**config.mk**
```make
export PLATFORM = ihp-sg13g2
export DESIGN_NAME = bus_sequencer_flat
export DESIGN_NICKNAME = d
export VERILOG_FILES = /design/src/rtl/bus_sequencer_if.sv /design/src/rtl/bus_sequencer.sv /design/src/flat_wrapper.sv
export SDC_FILE = /design/constraint.sdc
export NUM_CORES = 1
export LEC_CHECK = 0
export BUFFER_PORTS_ARGS = -buffer_cell sg13g2_buf_2
export CAP_MARGIN = 0
export CORE_MARGIN = 20
export CORE_UTILIZATION = 35
export CTS_CLUSTER_DIAMETER = 30
export DETAILED_ROUTE_END_ITERATION = 16
export GPL_ROUTABILITY_DRIVEN = 0
export PLACE_DENSITY = 0.6
export SYNTH_ARGS = -nofsm -noshare
export SYNTH_HDL_FRONTEND = slang
export SYNTH_SLANG_ARGS = --single-unit
```
**constraint.sdc**
```tcl
create_clock -name clk -period 1.8 [get_ports clk]
set_input_delay 0.36 -clock clk [delete_from_list [all_inputs] [get_ports clk]]
set_output_delay 0.36 -clock clk [all_outputs]
set_load 0.02 [all_outputs]
```
**src/rtl/bus_sequencer_if.sv**
```systemverilog
// Control bundle between the bus sequencer and the datapath it steers:
// instruction/handshake inputs plus every select, load strobe and status output.
interface bus_sequencer_if;
  logic [31:0] ir;
  logic        mem_ready;
  logic [4:0]  bus_sel;
  logic [15:0] reg_in;
  logic        pc_inc;
  logic        mar_in;
  logic        mdr_in;
  logic        mdr_from_mem;
  logic        ir_in;
  logic        y_in;
  logic        z_in;
  logic        hi_in;
  logic        lo_in;
  logic        out_in;
  logic [4:0]  alu_op;
  logic        mem_read;
  logic        mem_write;
  logic        run;
  logic        bus_error;
  logic [3:0]  step;

  modport master (
    input  ir, mem_ready,
    output bus_sel, reg_in, pc_inc, mar_in, mdr_in, mdr_from_mem, ir_in, y_in, z_in,
           hi_in, lo_in, out_in, alu_op, mem_read, mem_write, run, bus_error, step
  );

  modport slave (
    output ir, mem_ready,
    input  bus_sel, reg_in, pc_inc, mar_in, mdr_in, mdr_from_mem, ir_in, y_in, z_in,
           hi_in, lo_in, out_in, alu_op, mem_read, mem_write, run, bus_error, step
  );
endinterface

```
**src/rtl/bus_sequencer.sv**
```systemverilog
// Hardwired control unit: fetches, decodes and executes each instruction as a fixed
// sequence of micro-steps, driving one bus source plus load/ALU/memory strobes per step.
module bus_sequencer #(
  parameter int unsigned MEM_TIMEOUT = 255
) (
  input logic             clk,
  input logic             rst_n,
  bus_sequencer_if.master bus
);

  typedef enum logic [3:0] {
    T0 = 4'd0, T1 = 4'd1, T2 = 4'd2, T3 = 4'd3,
    T4 = 4'd4, T5 = 4'd5, T6 = 4'd6, T7 = 4'd7,
    HALT = 4'd15
  } state_t;

  localparam logic [4:0] OP_LD = 5'd0, OP_ST = 5'd2, OP_ADD = 5'd3, OP_ROL = 5'd10;
  localparam logic [4:0] OP_ADDI = 5'd12, OP_ORI = 5'd14, OP_MUL = 5'd15, OP_DIV = 5'd16;
  localparam logic [4:0] OP_IN = 5'd22, OP_OUT = 5'd23, OP_MFHI = 5'd24, OP_MFLO = 5'd25;
  localparam logic [4:0] OP_HALT = 5'd27;

  localparam logic [4:0] SEL_HI = 5'd16, SEL_LO = 5'd17, SEL_ZHI = 5'd18, SEL_ZLO = 5'd19;
  localparam logic [4:0] SEL_PC = 5'd20, SEL_MDR = 5'd21, SEL_INPORT = 5'd22;
  localparam logic [4:0] SEL_C = 5'd25, SEL_IDLE = 5'd31;

  localparam logic [8:0] TIMEOUT_LIMIT = 9'(MEM_TIMEOUT);

  state_t      state;
  logic [7:0]  wait_cnt;
  logic        bus_error_q;

  logic [4:0]  opcode;
  logic [3:0]  ra, rb, rc;
  logic [15:0] ra_onehot;
  logic        is_alu, is_imm, is_muldiv, is_mem;
  logic        waiting, timeout;
  logic        unused_ir;

  logic [4:0]  sel, alu_op;
  logic [15:0] reg_in;
  logic        pc_inc, mar_in, mdr_in, mdr_from_mem, ir_in, y_in, z_in;
  logic        hi_in, lo_in, out_in, mem_read, mem_write;

  assign opcode    = bus.ir[31:27];
  assign ra        = bus.ir[26:23];
  assign rb        = bus.ir[22:19];
  assign rc        = bus.ir[18:15];
  assign ra_onehot = 16'd1 << ra;
  // The low immediate bits reach the bus through the C source, never through here.
  assign unused_ir = ^bus.ir[14:0];

  assign is_alu    = (opcode >= OP_ADD) && (opcode <= OP_ROL);
  assign is_imm    = (opcode >= OP_ADDI) && (opcode <= OP_ORI);
  assign is_muldiv = (opcode == OP_MUL) || (opcode == OP_DIV);
  assign is_mem    = (opcode == OP_LD) || (opcode == OP_ST);

  assign waiting = (state == T1) || (state == T6 && opcode == OP_LD) ||
                   (state == T7 && opcode == OP_ST);
  // The cycle that brings the count to the limit still accepts mem_ready.
  assign timeout = (MEM_TIMEOUT != 0) && (({1'b0, wait_cnt} + 9'd1) == TIMEOUT_LIMIT);

  // Step sequencing, wait-cycle counting and the sticky bus error flag.
  always_ff @(posedge clk or negedge rst_n) begin
    if (!rst_n) begin
      state       <= T0;
      wait_cnt    <= 8'd0;
      bus_error_q <= 1'b0;
    end else begin
      wait_cnt <= (waiting && !bus.mem_ready) ? wait_cnt + 8'd1 : 8'd0;
      if (waiting && !bus.mem_ready) begin
        if (timeout) begin
          state       <= HALT;
          bus_error_q <= 1'b1;
        end
      end else begin
        case (state)
          T0:      state <= T1;
          T1:      state <= T2;
          T2:      state <= T3;
          T3: begin
            if (is_alu || is_imm || is_muldiv || is_mem) state <= T4;
            else if (opcode == OP_HALT)                  state <= HALT;
            else                                         state <= T0;
          end
          T4:      state <= T5;
          T5:      state <= (is_alu || is_imm) ? T0 : T6;
          T6:      state <= is_muldiv ? T0 : T7;
          T7:      state <= T0;
          HALT:    state <= HALT;
          default: state <= HALT;
        endcase
      end
    end
  end

  // Outputs decode from the current step and opcode; everything idles while in reset.
  always_comb begin
    sel          = SEL_IDLE;
    reg_in       = 16'd0;
    alu_op       = 5'd0;
    pc_inc       = 1'b0;
    mar_in       = 1'b0;
    mdr_in       = 1'b0;
    mdr_from_mem = 1'b0;
    ir_in        = 1'b0;
    y_in         = 1'b0;
    z_in         = 1'b0;
    hi_in        = 1'b0;
    lo_in        = 1'b0;
    out_in       = 1'b0;
    mem_read     = 1'b0;
    mem_write    = 1'b0;
    if (rst_n) begin
      case (state)
        T0: begin
          sel    = SEL_PC;
          mar_in = 1'b1;
          pc_inc = 1'b1;
        end
        // mdr_from_mem only steers the MDR input mux, so it is held for the whole wait.
        T1: begin
          mem_read     = 1'b1;
          mdr_from_mem = 1'b1;
          mdr_in       = bus.mem_ready;
        end
        T2: begin
          sel   = SEL_MDR;
          ir_in = 1'b1;
        end
        T3: begin
          if (is_alu || is_imm || is_mem) begin
            sel  = {1'b0, rb};
            y_in = 1'b1;
          end else if (is_muldiv) begin
            sel  = {1'b0, ra};
            y_in = 1'b1;
          end else begin
            case (opcode)
              OP_IN:   begin sel = SEL_INPORT; reg_in = ra_onehot; end
              OP_OUT:  begin sel = {1'b0, ra};  out_in = 1'b1;     end
              OP_MFHI: begin sel = SEL_HI;      reg_in = ra_onehot; end
              OP_MFLO: begin sel = SEL_LO;      reg_in = ra_onehot; end
              default: ;
            endcase
          end
        end
        T4: begin
          z_in = 1'b1;
          if (is_mem) begin
            sel    = SEL_C;
            alu_op = OP_ADD;
          end else if (is_imm) begin
            sel    = SEL_C;
            alu_op = opcode;
          end else if (is_muldiv) begin
            sel    = {1'b0, rb};
            alu_op = opcode;
          end else begin
            sel    = {1'b0, rc};
            alu_op = opcode;
          end
        end
        T5: begin
          sel = SEL_ZLO;
          if (is_mem)         mar_in = 1'b1;
          else if (is_muldiv) lo_in  = 1'b1;
          else                reg_in = ra_onehot;
        end
        T6: begin
          if (is_muldiv) begin
            sel   = SEL_ZHI;
            hi_in = 1'b1;
          end else if (opcode == OP_ST) begin
            sel    = {1'b0, ra};
            mdr_in = 1'b1;
          end else begin
            mem_read     = 1'b1;
            mdr_from_mem = 1'b1;
            mdr_in       = bus.mem_ready;
          end
        end
        T7: begin
          if (opcode == OP_ST) begin
            mem_write = 1'b1;
          end else begin
            sel    = SEL_MDR;
            reg_in = ra_onehot;
          end
        end
        default: ;
      endcase
    end
  end

  assign bus.bus_sel      = sel;
  assign bus.reg_in       = reg_in;
  assign bus.pc_inc       = pc_inc;
  assign bus.mar_in       = mar_in;
  assign bus.mdr_in       = mdr_in;
  assign bus.mdr_from_mem = mdr_from_mem;
  assign bus.ir_in        = ir_in;
  assign bus.y_in         = y_in;
  assign bus.z_in         = z_in;
  assign bus.hi_in        = hi_in;
  assign bus.lo_in        = lo_in;
  assign bus.out_in       = out_in;
  assign bus.alu_op       = alu_op;
  assign bus.mem_read     = mem_read;
  assign bus.mem_write    = mem_write;
  assign bus.run          = (state != HALT);
  assign bus.bus_error    = bus_error_q;
  assign bus.step         = state;

endmodule

```
**src/flat_wrapper.sv**
```systemverilog
// flat-port wrapper written by rule: the top's interface ports become plain ports
module bus_sequencer_flat 
#(
  parameter int unsigned MEM_TIMEOUT = 255
)
  (clk, rst_n, bus_ir, bus_mem_ready, bus_bus_sel, bus_reg_in, bus_pc_inc, bus_mar_in, bus_mdr_in, bus_mdr_from_mem, bus_ir_in, bus_y_in, bus_z_in, bus_hi_in, bus_lo_in, bus_out_in, bus_alu_op, bus_mem_read, bus_mem_write, bus_run, bus_bus_error, bus_step);
  bus_sequencer_if bus_i ();
  input logic clk;
  input logic rst_n;
  input wire logic [$bits(bus_i.ir)-1:0] bus_ir;
  input wire logic [$bits(bus_i.mem_ready)-1:0] bus_mem_ready;
  output wire logic [$bits(bus_i.bus_sel)-1:0] bus_bus_sel;
  output wire logic [$bits(bus_i.reg_in)-1:0] bus_reg_in;
  output wire logic [$bits(bus_i.pc_inc)-1:0] bus_pc_inc;
  output wire logic [$bits(bus_i.mar_in)-1:0] bus_mar_in;
  output wire logic [$bits(bus_i.mdr_in)-1:0] bus_mdr_in;
  output wire logic [$bits(bus_i.mdr_from_mem)-1:0] bus_mdr_from_mem;
  output wire logic [$bits(bus_i.ir_in)-1:0] bus_ir_in;
  output wire logic [$bits(bus_i.y_in)-1:0] bus_y_in;
  output wire logic [$bits(bus_i.z_in)-1:0] bus_z_in;
  output wire logic [$bits(bus_i.hi_in)-1:0] bus_hi_in;
  output wire logic [$bits(bus_i.lo_in)-1:0] bus_lo_in;
  output wire logic [$bits(bus_i.out_in)-1:0] bus_out_in;
  output wire logic [$bits(bus_i.alu_op)-1:0] bus_alu_op;
  output wire logic [$bits(bus_i.mem_read)-1:0] bus_mem_read;
  output wire logic [$bits(bus_i.mem_write)-1:0] bus_mem_write;
  output wire logic [$bits(bus_i.run)-1:0] bus_run;
  output wire logic [$bits(bus_i.bus_error)-1:0] bus_bus_error;
  output wire logic [$bits(bus_i.step)-1:0] bus_step;
  assign bus_i.ir = bus_ir;
  assign bus_i.mem_ready = bus_mem_ready;
  assign bus_bus_sel = bus_i.bus_sel;
  assign bus_reg_in = bus_i.reg_in;
  assign bus_pc_inc = bus_i.pc_inc;
  assign bus_mar_in = bus_i.mar_in;
  assign bus_mdr_in = bus_i.mdr_in;
  assign bus_mdr_from_mem = bus_i.mdr_from_mem;
  assign bus_ir_in = bus_i.ir_in;
  assign bus_y_in = bus_i.y_in;
  assign bus_z_in = bus_i.z_in;
  assign bus_hi_in = bus_i.hi_in;
  assign bus_lo_in = bus_i.lo_in;
  assign bus_out_in = bus_i.out_in;
  assign bus_alu_op = bus_i.alu_op;
  assign bus_mem_read = bus_i.mem_read;
  assign bus_mem_write = bus_i.mem_write;
  assign bus_run = bus_i.run;
  assign bus_bus_error = bus_i.bus_error;
  assign bus_step = bus_i.step;
  bus_sequencer #(.MEM_TIMEOUT(MEM_TIMEOUT)) u_core (.clk(clk), .rst_n(rst_n), .bus(bus_i));
endmodule
```
==> results.cfg <==
[synthesis]
synthTopCellsByArea = dfrbpq_1 (21%), nor2_1 (7.0%), o21ai_1 (7.0%), nor3_1 (5.9%), nand2b_1 (4.7%)
seq_area_frac_synth_pct = 20.6
synth_area_um2 = 3100
synth_top_area_share_pct = 20.6
synth.distinct_cells = 31
yosys.area.top_type = dfrbpq_1
syn_avg_cell_area_um2 = 11.7
synthCells = 266
syn-num-nets = 301
synth-warning-count = 1
synth_seq_cells = 13

[timing]
tightest_slew_ns = 0.229
slew_violations = 0
relSlewSlack_pct = 90.9
finalCritPeriodShare_pct = 95.9
drv_fanout = 0
timing_hold_violations_final = 0
finalSetupViolations = 0
fmax_mhz = 579
setup_ws_ns = 0.0739
tns_ns = 0
finClkSkew_ns = 0.00192
rsz0062_at_grt = no
period_needed_ns = 1.73

[setup_path]
reg2regPathDepth = 7
cp.required_ns = 1.44
cp-start-kind = input port
r2r_start = u_core.bus.step[2]$_DFFE_PN0P_
path_max_fanout = 8
crit_type = input port to output port
r2r-end = u_core.wait_cnt[0]$_DFF_PN0_
crit_path_end_kind = output port
crit_arrival_ns = 1.37
reg2reg_slack_ns = 0.34

[finish]
area.growth.synth_to_final_pct = 23.8
n_fill_cell = 568
fin_cells = 351
seqCellArea_um2 = 637
fin_util_pct = 45.2
antennaDiodeCount = 0
fin_area_um2 = 3840
drive_above_1_share_pct = 24.5
final_cell_mix = buf_2 (71), buf_1 (30), nor2_1 (29)
nNetsFinal = 387
multi_input_area_um2 = 2180
layout_commonest_cell = buf_2

[clock_tree]
htree_num_levels = 1
clock-sinks = 13
clock_tree.root_cell = buf_4
cts_made_buffers = 3
insertion_delay_ns = 0.17
path_clk_slew_ns = 0.05
cts.path.max_buffers = 2
cts_tree = done

[routing]
drc = 0
final_antenna_net_count = 0
vias = 2144
drtPass1Iterations = 4
drt-vias-per-instance = 6.11
wirelength_um = 8860
drtIter0Drc = 114
wl_per_cell_um = 25.2

[place]
place_area_um2 = 3740
dp.cells = 347
dp_worst_setup_slack_ns = 0.0543
portBuffers = 63
hpwl_um = 7410

[power]
power_density_nw_per_um2 = 408
p_leak_nw = 300
max-vdd-ir-drop_mv = 3.69

[global_route]
grt_pass1_vias = 2198
antenna_found_initial = 0
grt_pass1_wl_um = 13600
grt.total_usage_pct = 6.57
grt_max_degree = 9
grt_overflow = 0

[floorplanning]
io_pins = 79
nWellTaps = 0
core_area_um2 = 8490
rows = 24
die_x_um = 134
fp.dieH_um = 134
initial_core_util_pct = 36.5
fp.dieArea_um2 = 18000

[min_path]
hold_class = flip-flop to flip-flop
holdPathEnd = u_core.bus.bus_error$_DFFE_PN0P_
min_path_cells = 1
hp-start = u_core.bus.bus_error$_DFFE_PN0P_

[flow_run]
maxCapViolCount = 0

[outcome]
status = completed
## state kept, by name (all words and copies together) (netlist names)
signal and flops:
u_core.bus.step 4, u_core.wait_cnt 8, u_core.bus.bus_error 1
## metrics by stage
| stage | hold slack (ns) | total power [mW] |
|---|---|---|
| finish | 0.288 | 1.56 |
| floorplan | 0.293 | 1.16 |
| detailed placement | 0.287 | 1.43 |
| global route | 0.308 | 1.67 |
| global placement | 0.285 | 1.42 |
| CTS | 0.295 | 1.55 |
## cell type report
| cell class | instances | area share [%] |
|---|---|---|
| clock buffers | 3 | 1.14 |
| clock inverters | 1 | 0.142 |
| inverters | 10 | 1.42 |
| multi-input cells | 220 | 56.9 |
| flip-flops and latches | 13 | 16.6 |
| repair buffers | 104 | 23.8 |
## per-layer routing
metal   GRT usage (%)  part of all wire, %  wire (um)
Metal2           15.7                   51       4490
Metal3           11.1                   48       4250
Metal4              0                  1.4        126
Metal5              0                    0          0
## critical path, cell delays in order
cell and delay, ns:
buf_2 0.10, and3_1 0.14, buf_1 0.08, a21oi_1 0.06, o21ai_1 0.18, and2_1 0.14, buf_1 0.13, nor3_1 0.07
buf_2 0.10
## cell families (layout without fill, tap and decap cells)
logic type,Yosys count,count (layout),share of synthesized area (%)
and+or+nand+nor,152,152,45.0
AOI/OAI and AO/OA,54,54,17.6
buffers and inverters,33,118,9.78
DFF,13,13,20.6
xor gates and xnor gates,9,9,4.22
muxes,5,5,2.93
## synth_stat cells
master and n:
and3_1 2, buf_8 1, nand3b_1 3, nor4_2 1, nand4_1 8, or2_1 3, buf_1 10, buf_4 8
nand2b_1 16, xnor2_1 6, nor3_1 20, mux2_1 5, xor2_1 3, inv_1 10, a221oi_1 6, nor2b_1 12
and2_1 12, and4_1 2, a22oi_1 6, buf_2 4, or3_1 2, nand3_1 6, nor3_2 2, nor2_1 30
a21oi_1 15, nand2_1 19, nor4_1 13, o21ai_1 24, a21o_1 3, nand2_2 1, dfrbpq_1 13
## power breakdown
group,internal [mW],switching [mW]
sequential,0.461,0.0421
clock,0.0631,0.0602
combinational,0.355,0.582
## how the worst max path moves through the flow
stage                              startpoint              to
6_report                           bus_ir[27]   bus_reg_in[7]
5_1_grt        u_core.bus.step[2]$_DFFE_PN0P_  bus_bus_sel[3]
3_5_place_dp                       bus_ir[28]  bus_bus_sel[3]
3_3_place_gp                       bus_ir[28]  bus_bus_sel[3]
4_1_cts                            bus_ir[28]  bus_bus_sel[3]
2_1_floorplan                      bus_ir[30]    bus_mem_read
## repair_timing
| action | CTS | global route |
|---|---|---|
| gates resized for setup | 0 | 15 |
| endpoints found under the setup margin | 0 | 16 |
| hold buffers | 0 | 0 |
| setup buffers | 0 | 0 |
Power figures use the tool's default switching activity.
